===== src/rtl/out_sample_player_pkg.sv =====
// Shared definitions for the fifo5 output sample player.
// Holds the FSM state encoding and the sample, fifo word and fill-level widths
// used by out_sample_player and out_sat_shift.
package out_sample_player_pkg;

  localparam int unsigned SAMPLE_W = 16;  // DAC sample width
  localparam int unsigned WORD_W   = 32;  // fifo5 word {re, im}
  localparam int unsigned USEDW_W  = 6;   // fifo5 usedw width

  typedef enum logic [1:0] {
    ST_IDLE     = 2'd0,
    ST_PREFETCH = 2'd1,
    ST_WAITQ    = 2'd2,
    ST_PLAY     = 2'd3
  } state_e;

endpackage


===== src/rtl/out_sat_shift.sv =====
// Combinational gain-undo stage: arithmetic right shift of a signed 16-bit
// sample followed by saturation back to 16 bits.
// Ports:
//   din_i  - signed input sample (real half of the fifo5 word)
//   dout_o - shifted, saturated signed output sample
module out_sat_shift
  import out_sample_player_pkg::*;
#(
  parameter int unsigned SHIFT = 8
) (
  input  logic [SAMPLE_W-1:0] din_i,
  output logic [SAMPLE_W-1:0] dout_o
);

  logic signed [31:0] wide;

  // Work in 32 bits so the clamp stays meaningful for any SHIFT; with
  // SHIFT>=1 the result always fits and the clamp never fires.
  always_comb begin
    wide = {{(32 - SAMPLE_W){din_i[SAMPLE_W-1]}}, din_i};
    wide = wide >>> SHIFT;
    if (wide > 32'sd32767) begin
      dout_o = 16'h7FFF;
    end else if (wide < -32'sd32768) begin
      dout_o = 16'h8000;
    end else begin
      dout_o = wide[SAMPLE_W-1:0];
    end
  end

endmodule


===== src/rtl/out_sample_player.sv =====
// Hardware player draining the overlap-added output FIFO (fifo5) toward the DAC.
// Prefills fifo5, keeps one word buffered ahead, and emits one scaled sample
// per sample_tick; detects and counts underruns.
// Ports:
//   clock, reset        - rising-edge clock, async active-low reset
//   enable              - level; low returns to IDLE and discards the buffered word
//   sample_tick         - one-cycle strobe at the audio rate (>=3 clocks apart)
//   empty5, usedw5      - fifo5 status
//   outFIFO5            - fifo5 q {re, im}, valid the cycle after rdreq5
//   rdreq5              - fifo5 read request
//   dac_data, dac_valid - output sample and its one-cycle strobe
//   playing             - high while in PLAY
//   underrun            - one-cycle pulse per underrun event
//   underrun_cnt        - saturating underrun event counter
module out_sample_player
  import out_sample_player_pkg::*;
#(
  parameter int unsigned PREFILL = 16,
  parameter int unsigned SHIFT   = 8,
  parameter int unsigned UCNT_W  = 8
) (
  input  logic                clock,
  input  logic                reset,
  input  logic                enable,
  input  logic                sample_tick,
  input  logic                empty5,
  input  logic [USEDW_W-1:0]  usedw5,
  input  logic [WORD_W-1:0]   outFIFO5,
  output logic                rdreq5,
  output logic [SAMPLE_W-1:0] dac_data,
  output logic                dac_valid,
  output logic                playing,
  output logic                underrun,
  output logic [UCNT_W-1:0]   underrun_cnt
);

  localparam logic [USEDW_W-1:0] PREFILL_LVL = USEDW_W'(PREFILL);

  state_e              state_q, state_d;
  logic [SAMPLE_W-1:0] hold_q, hold_d;
  logic                hold_vld_q, hold_vld_d;
  logic                rd_pend_q, rd_pend_d;
  logic [SAMPLE_W-1:0] dac_data_q, dac_data_d;
  logic                dac_valid_q, dac_valid_d;
  logic                underrun_q, underrun_d;
  logic [UCNT_W-1:0]   ucnt_q, ucnt_d;
  logic                rdreq;

  logic                avail;
  logic [SAMPLE_W-1:0] play_re;
  logic [SAMPLE_W-1:0] scaled;
  logic                unused_im;

  // Imaginary half is not needed for time-domain playback.
  assign unused_im = ^outFIFO5[WORD_W-SAMPLE_W-1:0];

  // A word arriving from fifo5 this very cycle is as good as a buffered one,
  // so a tick landing on the capture cycle consumes it straight from the bus.
  assign avail   = hold_vld_q | rd_pend_q;
  assign play_re = hold_vld_q ? hold_q : outFIFO5[WORD_W-1:WORD_W-SAMPLE_W];

  out_sat_shift #(
    .SHIFT(SHIFT)
  ) u_sat_shift (
    .din_i (play_re),
    .dout_o(scaled)
  );

  always_comb begin
    state_d     = state_q;
    hold_d      = hold_q;
    hold_vld_d  = hold_vld_q;
    rd_pend_d   = 1'b0;
    dac_data_d  = dac_data_q;
    dac_valid_d = 1'b0;
    underrun_d  = 1'b0;
    ucnt_d      = ucnt_q;
    rdreq       = 1'b0;

    if (!enable) begin
      // Any read already issued completes in fifo5; its word is dropped here
      // along with the buffered one.
      state_d    = ST_IDLE;
      hold_d     = '0;
      hold_vld_d = 1'b0;
    end else begin
      case (state_q)
        ST_IDLE: begin
          if (usedw5 >= PREFILL_LVL) state_d = ST_PREFETCH;
        end
        ST_PREFETCH: begin
          if (!empty5) begin
            rdreq     = 1'b1;
            rd_pend_d = 1'b1;
            state_d   = ST_WAITQ;
          end
        end
        ST_WAITQ: begin
          hold_d     = outFIFO5[WORD_W-1:WORD_W-SAMPLE_W];
          hold_vld_d = 1'b1;
          state_d    = ST_PLAY;
        end
        ST_PLAY: begin
          if (rd_pend_q) begin
            hold_d     = outFIFO5[WORD_W-1:WORD_W-SAMPLE_W];
            hold_vld_d = 1'b1;
          end
          if (sample_tick) begin
            dac_valid_d = 1'b1;
            if (avail) begin
              dac_data_d = scaled;
              hold_vld_d = 1'b0;
              if (!empty5) begin
                rdreq     = 1'b1;
                rd_pend_d = 1'b1;
              end
            end else begin
              dac_data_d = '0;
              underrun_d = 1'b1;
              if (ucnt_q != '1) ucnt_d = ucnt_q + UCNT_W'(1);
              hold_vld_d = 1'b0;
              state_d    = ST_IDLE;
            end
          end else if (!avail && !empty5) begin
            rdreq     = 1'b1;
            rd_pend_d = 1'b1;
          end
        end
        default: state_d = ST_IDLE;
      endcase
    end
  end

  always_ff @(posedge clock or negedge reset) begin
    if (!reset) begin
      state_q     <= ST_IDLE;
      hold_q      <= '0;
      hold_vld_q  <= 1'b0;
      rd_pend_q   <= 1'b0;
      dac_data_q  <= '0;
      dac_valid_q <= 1'b0;
      underrun_q  <= 1'b0;
      ucnt_q      <= '0;
    end else begin
      state_q     <= state_d;
      hold_q      <= hold_d;
      hold_vld_q  <= hold_vld_d;
      rd_pend_q   <= rd_pend_d;
      dac_data_q  <= dac_data_d;
      dac_valid_q <= dac_valid_d;
      underrun_q  <= underrun_d;
      ucnt_q      <= ucnt_d;
    end
  end

  assign rdreq5       = rdreq;
  assign dac_data     = dac_data_q;
  assign dac_valid    = dac_valid_q;
  assign playing      = (state_q == ST_PLAY);
  assign underrun     = underrun_q;
  assign underrun_cnt = ucnt_q;

endmodule


===== config.mk =====
export PLATFORM = ihp-sg13g2
export DESIGN_NAME = out_sample_player
export DESIGN_NICKNAME = d
export VERILOG_FILES = /design/src/rtl/out_sample_player_pkg.sv /design/src/rtl/out_sat_shift.sv /design/src/rtl/out_sample_player.sv
export SDC_FILE = /design/constraint.sdc
export NUM_CORES = 1
export LEC_CHECK = 0
export ABC_CLOCK_PERIOD_IN_PS = 1000
export BUFFER_PORTS_ARGS = -buffer_cell sg13g2_buf_2
export CORE_MARGIN = 25
export CORE_UTILIZATION = 43
export CTS_CLUSTER_DIAMETER = 150
export DETAILED_ROUTE_END_ITERATION = 10
export PLACE_DENSITY = 0.82
export SLEW_MARGIN = 20
export SYNTH_ARGS = -nofsm -noshare
export SYNTH_HDL_FRONTEND = slang
export SYNTH_SLANG_ARGS = --single-unit

===== constraint.sdc =====
create_clock -name clock -period 1 [get_ports clock]
set_input_delay 0.2 -clock clock [delete_from_list [all_inputs] [get_ports clock]]
set_output_delay 0.2 -clock clock [all_outputs]
set_load 0.005 [all_outputs]

==> metrics.md, run 1 <==
| Metric | Value |
|---|---|
| Status | complete, but fails checks |
| Failing checks | setup timing |
| Post-synth net total | 186 |
| Die H | 126.6 um |
| GR Util Metal2 | 0.1484 |
| Final instance area | 3246 sq um |
| Max FO, Critical Path | 2 |
| Clock Tree Root | buf_4 |
| Max-fanout violation count | 0 |
| Layout cell share with drive strength beyond 1 | 0.3349 |
| Num ports | 71 |
| Final Max Slew Viols | 0 |
| Tot GR Track Use | 0.04977 |
| Row cnt | 19 |
| Starting DRT DRC Count | 71 |
| WS Path Type | reg2out |
| Initial core utilization | 0.4637 |
| Nets@finish | 261 |
| Die Footprint | 16040 sq um |
| Metal4 Use GR | 0 |
| Area delta synth->final | 28.52% |
| DR DRC count | 0 |
| RSZ-0062 raised after global routing | true |
| Reg2Reg Depth | 5 |
| Post-DP HPWL | 4255 um |
| Final core utilization | 0.5959 |
| Number of clock sinks seen by CTS | 30 |
| CP dominant cell by count | buf_2 |
| Dpl cell area | 2957 sq um |
| Synthesized flop and latch total | 30 |
| Unique cell type count in the Yosys netlist | 25 |
| Via/cell ratio | 5.927 |
| Later-pin clock latency in the skew report | 0.21 ns |
| Register area share after synthesis | 0.5820 |
| Tightest Pin Transition | 0.2214 ns |
| Final WS setup | -0.03743 ns |
| Final worst path period share | 1.037 |
| Cell Pwr Density | 818.5 nW/um^2 |
| DIE WIDTH | 126.6 um |
| IO Port Bufs | 42 |
| CP endpoint kind | output pin |
| Hold Crit Endpoint | hold_q[8] |
| Grt ovf | 0 |
| Headroom to the max-slew limit | 0.9117 |
| DRT Pass-1 Iters | 4 |
| Fmax | 963.9 MHz |
| Total power | 2657 uW |
| DR vias | 1292 |
| WL/cell | 25.70 um |
| Detail Route Antenna Nets | 0 |
| WHS Path Cells | 3 |
| Flop2flop setup slack | 0 ns |
| Diodes inserted | 0 |
| Longest Clk Path Bufs | 2 |
| Setup violators final | 2 |
| Worst Path Arrival | 0.84 ns |
| Crit-path cells | buf_2, nor2b_2, nand2_2, a21oi_2, buf_2 |
| TritonCTS clock tree | done |
| Tap Count | 0 |
| Core ar. | 5447 sq um |
| Worst Setup Start Kind | register |
| Vias in the first global route | 1261 |
| Drt total wl | 5602 um |
| Worst hold start | outFIFO5[24] |
| Max rail drop VDD | 6.419 mV |
| Worst-path clk slew | 0.04 ns |
| First-pass GRT wire length | 8452 um |
| Synthesized instance count | 143 |
| CTS H-tree depth | 3 |
| CTS Buf Count | 9 |
| Hold-fix buffers, CTS | 0 |
| Worst path slowest cell | dfrbpq_1 |
| Metal3 Use GR | 0.06132 |
| Worst hold path class | in2reg |
| Main synth FF type | dfrbpq_1 |
| Largest net degree at the start of global routing | 9 |
| P_leak | 0.1557 uW |
| Final Critical Period | 1.037 ns |
| Req. time, crit path | 0.80 ns |
| Launching point of the worst reg2reg path | state_q[0] |
| Busiest grt layer | Metal2 |
| Slowest Stage Delay on Critical Path | 0.19 ns |
| GP Congestion | 0.5015 |
| Reg-to-Reg End | underrun_cnt[6] |
| Syn_area_per_cell | 17.66 sq um |
| Initial antenna violation count | 0 |
| Synthesized area | 2526 sq um |
| Clock Skews | 0.004830 ns |
| Max cap viols | 0 |
| Synthesis warning total | 1 |
| Final hold violations | 0 |
-- cells in the mapped netlist, types with 2 or more instances --
cell / n / area (sq um)
buf_1: 12 / 87.09
nor2b_1: 3 / 27.22
nand2b_1: 3 / 27.22
o21ai_1: 19 / 172.4
a22oi_1: 7 / 75.94
mux2_1: 4 / 72.58
nand3_1: 4 / 36.29
xnor2_1: 3 / 43.55
nand2_1: 30 / 217.7
dfrbpq_1: 30 / 1470
and2_1: 2 / 18.14
nand4_1: 4 / 43.55
inv_1: 3 / 16.33
nor2_1: 3 / 21.77
a21oi_1: 6 / 54.43
-- timing repair --
action                                  CTS  global route
endpoints found under the setup margin    3            22
setup buffers                            12             2
resized for setup                        11             8
pin swaps                                 1             4
gates cloned                              0             0
-- cells by family (layout without fill, tap and decap cells) --
kind of cell / after synthesis / after routing / share of synthesized area
and+or+nand+nor: 56 / 56 / 0.1911
AOI/OAI and AO/OA: 33 / 33 / 0.1249
DFF: 30 / 30 / 0.5820
buffers and inverters: 17 / 92 / 0.05604
muxes: 4 / 4 / 0.02874
xor gates and xnor gates: 3 / 3 / 0.01724
-- cells in the final DEF, fill, tap and decap left out, types with 2 or more instances in the layout --
| cell type | instances |
|---|---|
| buf_1 | 25 |
| dfrbpq_2 | 2 |
| o21ai_1 | 19 |
| buf_2 | 51 |
| a21oi_2 | 2 |
| inv_1 | 5 |
| nor2_1 | 2 |
| a21oi_1 | 4 |
| nand3_1 | 4 |
| a22oi_1 | 7 |
| nand2_1 | 29 |
| nand4_1 | 4 |
| nand2b_1 | 3 |
| mux2_1 | 4 |
| nor2b_2 | 3 |
| dfrbpq_1 | 28 |
| xnor2_1 | 3 |
| buf_4 | 11 |
-- flip-flops by register name, indices dropped and copies added, names as in the netlist --
name	flops
dac_valid	1
underrun	1
underrun_cnt	8
dac_data	8
rd_pend_q	1
state_q	2
hold_q	8
hold_vld_q	1
-- report_power, final --
part | total (uW) | switching [uW] | internal (uW)
combinational | 278 | 151 | 127
clock | 613 | 279 | 334
sequential | 1770 | 27.8 | 1740
total | 2660 | 458 | 2200
-- worst max-delay path: cells and delay by family (launching register included) --
family,cells,cell delay (ns)
buf+inv,2,0.18
flops,1,0.19
compound gates,1,0.07
simple gates,2,0.18
-- through the flow --
stage,setup TNS (ns),cells,setup slack (ns),hold slack [ns]
finish,-0.03852,218,-0.03743,0.1692
global route,-0.5950,218,-0.1001,0.1522
CTS,-0.03359,217,-0.02336,0.1619
detailed placement,-0.2907,194,-0.08809,0.2765
global placement,-0.1683,194,-0.06203,0.2714
floorplan,-0.03774,143,-0.03774,0.2628
-- metal layers --
metal   part of all wire  wire, um
Metal2              0.61      3395
Metal3              0.36      2032
Metal4             0.029       165
Metal5            0.0014         8
-- area by class of cell --
type / instances / area, sq um
Clock inverter: 2 / 10.89
Fill cell: 294 / 2201
Clock buffer: 9 / 130.6
Multi-Input combinational cell: 96 / 941.7
Sequential cell: 30 / 1473
Inverter: 3 / 16.33
Timing Repair Buffer: 78 / 673.1
-- worst max path at each step --
| stage | from | slack (ns) | to | depth (start not counted) |
|---|---|---|---|---|
| after global placement | enable | -0.06 | underrun_cnt[6] | 6 |
| after global routing | underrun_cnt[3] | -0.10 | underrun_cnt[6] | 4 |
| after detailed placement | enable | -0.09 | underrun_cnt[6] | 6 |
| after floorplan | state_q[1] | -0.04 | underrun_cnt[6] | 6 |
| after CTS | rd_pend_q | -0.02 | rdreq5 | 5 |
| final | state_q[0] | -0.04 | rdreq5 | 5 |
No activity file was read; power rests on OpenSTA's default activity.
==> inputs of run 2 (changes only) <==
--- a/config.mk
+++ b/config.mk
@@ -7,11 +7,13 @@
 export LEC_CHECK = 0
 export ABC_CLOCK_PERIOD_IN_PS = 1000
 export BUFFER_PORTS_ARGS = -buffer_cell sg13g2_buf_2
+export CELL_PAD_IN_SITES_DETAIL_PLACEMENT = 2
+export CELL_PAD_IN_SITES_GLOBAL_PLACEMENT = 2
 export CORE_MARGIN = 25
-export CORE_UTILIZATION = 43
+export CORE_UTILIZATION = 26
 export CTS_CLUSTER_DIAMETER = 150
 export DETAILED_ROUTE_END_ITERATION = 10
-export PLACE_DENSITY = 0.82
+export PLACE_DENSITY = 0.8
 export SLEW_MARGIN = 20
 export SYNTH_ARGS = -nofsm -noshare
 export SYNTH_HDL_FRONTEND = slang
==> metrics.md, run 2 (synthesis gave the netlist of run 1 again) <==
| Metric | Value |
|---|---|
| Max-fanout violation count | 0 |
| CP Depth | 5 |
| Status | complete, but fails checks |
| IO Port Bufs | 42 |
| DIE WIDTH | 148.6 um |
| Worst Path Arrival | 0.85 ns |
| Launching point of the worst reg2reg path | state_q[0] |
| DR DRC count | 0 |
| Diodes inserted | 0 |
| Initial antenna violation count | 0 |
| Max rail drop VDD | 9.984 mV |
| CTS Buf Count | 9 |
| CP startpoint | state_q[0] |
| Layout cell share with drive strength beyond 1 | 0.3484 |
| Tap Count | 0 |
| Headroom to the max-slew limit | 0.9087 |
| Hold WS | 0.1600 ns |
| TritonCTS clock tree | done |
| CTS H-tree depth | 3 |
| RSZ-0062 raised after global routing | true |
| Reg2Reg Depth | 7 |
| Largest net degree at the start of global routing | 9 |
| Die H | 148.6 um |
| Nets@finish | 264 |
| Via/cell ratio | 5.706 |
| Req. time, crit path | 0.80 ns |
| Starting DRT DRC Count | 58 |
| Row cnt | 25 |
| Tot GR Track Use | 0.04091 |
| Final Max Slew Viols | 0 |
| Final WS setup | -0.05000 ns |
| Clock Skews | 0.004298 ns |
| WHS Path Cells | 3 |
| First-pass GRT wire length | 9662 um |
| Die Footprint | 22070 sq um |
| Initial core utilization | 0.2729 |
| WS Path Type | reg2out |
| Final worst path period share | 1.050 |
| Commonest non-fill, non-tap cells in the layout | buf_2, nand2_1, dfrbpq_1 |
| CP endpoint kind | output pin |
| Later-pin clock latency in the skew report | 0.22 ns |
| Slowest Stage Delay on Critical Path | 0.20 ns |
| Max cap viols | 0 |
| Post-DP HPWL | 4782 um |
| Logic gate share of total power | 0.106 |
| Hold-fix buffers, CTS | 0 |
| Setup WS pre-CTS | -0.1516 ns |
| Clock Tree Root | buf_4 |
| Internal | 2207 uW |
| Setup violators final | 5 |
| Reg power frac | 0.658 |
| Grt ovf | 0 |
| Commonest non-fill, non-tap cell in the layout | buf_2 |
| Worst hold path class | in2reg |
| Detail Route Antenna Nets | 0 |
| Worst-path clk slew | 0.04 ns |
| Max FO, Critical Path | 5 |
| Tightest Pin Transition | 0.2288 ns |
| Core ar. | 9253 sq um |
| WL/cell | 29.17 um |
| Number of clock sinks seen by CTS | 30 |
| Vias in the first global route | 1405 |
| Buffers and inverters on the worst path | 2 |
| Sw Pwr | 479.3 uW |
| Failing checks | setup timing |
| Worst Setup Start Kind | register |
| Worst path slowest cell | dfrbpq_2 |
| Longest Clk Path Bufs | 2 |
| Drt total wl | 6447 um |
| P_leak | 0.3838 uW |
| Sw Ratio | 0.1784 |
| Final Critical Period | 1.050 ns |
| Clock power frac | 0.235 |
| DRT Pass-1 Iters | 4 |
| Crit-path cells | buf_8, nor2b_2, nand2_2, a21oi_2, buf_2 |
| Num ports | 71 |
| Cell Pwr Density | 811.7 nW/um^2 |
| Final hold violations | 0 |
| Fmax | 952.4 MHz |
| Crit-path leading delay family | flip-flops |
| DR vias | 1261 |
| Worst hold start | outFIFO5[27] |
| Area delta synth->final | 31.03% |
| GP Congestion | 0.5294 |
run 2: per-layer routing:
metal,track usage,wire (um),vias to the layer above
Metal1,-,-,671
Metal2,0.09895,3442,578
Metal3,0.06804,2960,12
Metal4,0,44,0
Metal5,0,0,-
run 2: area by class of cell:
class | instances | area (sq um)
Clock buffer | 9 | 130.6
Fill cell | 643 | 5944
Clock inverter | 2 | 10.89
Sequential cell | 30 | 1475
Multi-Input combinational cell | 96 | 941.7
Timing Repair Buffer | 81 | 734.8
Inverter | 3 | 16.33
run 2: power groups by stage:
stage	Clock, uW	Combinational (uW)	Sequential [uW]
floorplan	0	94.8	1800
global placement	0	247	1780
detailed placement	0	258	1780
CTS	644	277	1770
global route	700	320	1780
finish	632	286	1770
run 2: worst reg2reg max path: cells and delay by family (launching register included):
kind                   cells  stage delay (ns)
buffers and inverters      3             0.28
multiplexers               1             0.15
flip-flops                 1             0.20
AND/OR/NAND/NOR            3             0.31
run 2: what timing repair did:
item	CTS	global route
setup endpoints to repair	7	23
gates resized for setup	13	13
setup buffers	5	5
pin swaps	4	2
run 2: through the flow:
step             util  power (uW)  instances  area [sq um]   TNS, ns
2_1_floorplan       -        1891        143          2526  -0.03774
3_3_place_gp   0.3253        2025        201          3010   -0.6148
3_5_place_dp   0.3253        2042        201          3010   -0.9417
4_1_cts        0.3494        2690        217          3233   -0.1024
5_1_grt        0.3576        2796        221          3309   -0.7552
6_report       0.3576        2686        221          3309   -0.1199
run 2: path summary, 6_finish.rpt:
path | endpoint | slack, ns
worst max-delay path | rdreq5 | -0.05
worst min-delay path | hold_q[11] | 0.16
worst max register to register | underrun_cnt[2] | -0.04
worst min register to register | dac_data[6] | 0.28
max in group asynchronous | dac_valid | 0.48
min in group asynchronous | state_q[0] | 0.21
==> inputs of run 3 (changes only) <==
--- a/config.mk
+++ b/config.mk
@@ -10,11 +10,13 @@
 export CELL_PAD_IN_SITES_DETAIL_PLACEMENT = 2
 export CELL_PAD_IN_SITES_GLOBAL_PLACEMENT = 2
 export CORE_MARGIN = 25
-export CORE_UTILIZATION = 26
+export CORE_UTILIZATION = 31
 export CTS_CLUSTER_DIAMETER = 150
 export DETAILED_ROUTE_END_ITERATION = 10
-export PLACE_DENSITY = 0.8
+export GPL_TIMING_DRIVEN = 0
+export PLACE_DENSITY = 0.82
 export SLEW_MARGIN = 20
 export SYNTH_ARGS = -nofsm -noshare
 export SYNTH_HDL_FRONTEND = slang
+export SYNTH_HIERARCHICAL = 1
 export SYNTH_SLANG_ARGS = --single-unit
==> metrics.md, run 3 <==
| Metric | Value |
|---|---|
| RSZ-0062 raised after global routing | true |
| DIE WIDTH | 153.5 um |
| Post-DP HPWL | 5767 um |
| WL/cell | 28.00 um |
| Num ports | 71 |
| Layout cell share with drive strength beyond 1 | 0.2847 |
| WS Path Type | reg2reg |
| Headroom to the max-slew limit | 0.9025 |
| Area delta synth->final | 26.07% |
| Final WS setup | -0.06248 ns |
| Tap Count | 0 |
| Post-synth net total | 239 |
| Max rail drop VDD | 8.653 mV |
| IO Port Bufs | 42 |
| Final Max Slew Viols | 0 |
| Dpl cell area | 3796 sq um |
| CP endpoint kind | register |
| Later-pin clock latency in the skew report | 0.23 ns |
| Diodes inserted | 0 |
| Worst hold path class | in2reg |
| Synthesized area | 3320 sq um |
| P_leak | 0.3878 uW |
| Final core utilization | 0.4146 |
| Commonest non-fill, non-tap cells in the layout | buf_2, buf_1, dfrbpq_1 |
| Status | complete, but fails checks |
| TritonCTS clock tree | done |
| Final worst path period share | 1.062 |
| Req. time, crit path | 1.12 ns |
| Setup WS pre-CTS | -0.3810 ns |
| Cell Pwr Density | 912.9 nW/um^2 |
| DR vias | 1515 |
| Nets@finish | 317 |
| Tot GR Track Use | 0.04530 |
| Final hold violations | 0 |
| DR WL Metal4 | 74 um |
| Worst Path Arrival | 1.18 ns |
| DR WL Metal3 | 3402 um |
| Die H | 153.5 um |
| Starting DRT DRC Count | 74 |
| Drt total wl | 7672 um |
| CTS H-tree depth | 3 |
| Max cap viols | 0 |
| Clock Tree Root | buf_4 |
| Via/cell ratio | 5.529 |
| Worst Setup Start Kind | register |
| Die Footprint | 23560 sq um |
| Initial core utilization | 0.3289 |
| Vias in the first global route | 1691 |
| Initial antenna violation count | 0 |
| Max FO, Critical Path | 4 |
| Worst-path clk slew | 0.05 ns |
| Setup TNS | -0.3142 ns |
| Number of clock sinks seen by CTS | 38 |
| Grt ovf | 0 |
| Fmax | 941.2 MHz |
| Clock Skews | 0.006644 ns |
| Detail Route Antenna Nets | 0 |
| Largest net degree at the start of global routing | 9 |
| Setup violators final | 11 |
| Hold-fix buffers, CTS | 0 |
| Failing checks | setup timing |
| Max reg flops | 16 |
| Final instance area | 4186 sq um |
| Tightest Pin Transition | 0.2445 ns |
| Final Critical Period | 1.062 ns |
| Row cnt | 26 |
| Max-fanout violation count | 0 |
| Fill cells | 674 |
| GP Congestion | 0.4933 |
| DR DRC count | 0 |
| Synthesis warning total | 4 |
| Syn_area_per_cell | 16.94 sq um |
| Longest Clk Path Bufs | 2 |
| Synthesized instance count | 196 |
| First-pass GRT wire length | 11830 um |
| DRT Pass-1 Iters | 4 |
| Core ar. | 10100 sq um |
| Flop2flop setup slack | -0.06 ns |
| CTS Buf Count | 9 |
| DRT Metal2 WL | 4195 um |
| Commonest non-fill, non-tap cell in the layout | buf_2 |
==> run 3: cell type report <==
type,count,area [sq um],share of cell area
sequential,38,1871,0.4469
clock buffer,9,130.6,0.03121
timing repair buffer,70,698.5,0.1669
inverter,19,116.1,0.02774
multi-input combinational,110,1130,0.2700
clock inverter,2,10.89,0.002601
buffer,26,228.6,0.05462
==> run 3: path summary, 6_finish.rpt <==
kind                                    from               to  cells past startpoint
worst min-delay path            outFIFO5[24]        hold_q[8]                      3
worst max-delay path              state_q[0]         underrun                      9
min in group asynchronous              reset  underrun_cnt[7]                      2
max in group asynchronous              reset       hold_q[13]                      3
worst max register to register    state_q[0]         underrun                      9
worst min register to register     hold_q[8]        hold_q[8]                      2
==> run 3: critical path, stage by stage, from the launching register on <==
cell	delay [ns]
dfrbpq_2	0.20
nand4_1	0.13
buf_4	0.12
buf_1	0.07
nor2_2	0.09
buf_1	0.09
buf_1	0.06
buf_1	0.06
buf_1	0.06
buf_1	0.06
==> run 3: timing repair <==
| item | CTS | global route |
|---|---|---|
| gates resized for setup | 15 | 20 |
| pin swaps | 7 | 11 |
| setup buffers | 9 | 6 |
| setup endpoints to repair | 33 | 29 |
==> run 3: routing by layer <==
layer   GRT usage  share of wire  vias up
Metal1          -              -      822
Metal2     0.1147           0.55      683
Metal3    0.07140           0.44       10
Metal4          0         0.0096        0
Metal5          0              0        -
==> run 3: power by group <==
part           total (uW)  switching [uW]  internal [uW]
Clock                 704             367            336
Sequential           2530             111           2420
Combinational         587             277            310
==> run 3: stage by stage <==
step / hold WS [ns] / std cells / total power, uW
after floorplan: 0.2622 / 196 / 2779
after global placement: 0.2714 / 238 / 3090
after detailed placement: 0.2759 / 251 / 3127
after CTS: 0.1475 / 268 / 3838
after global routing: 0.1478 / 274 / 4014
final: 0.1521 / 274 / 3821
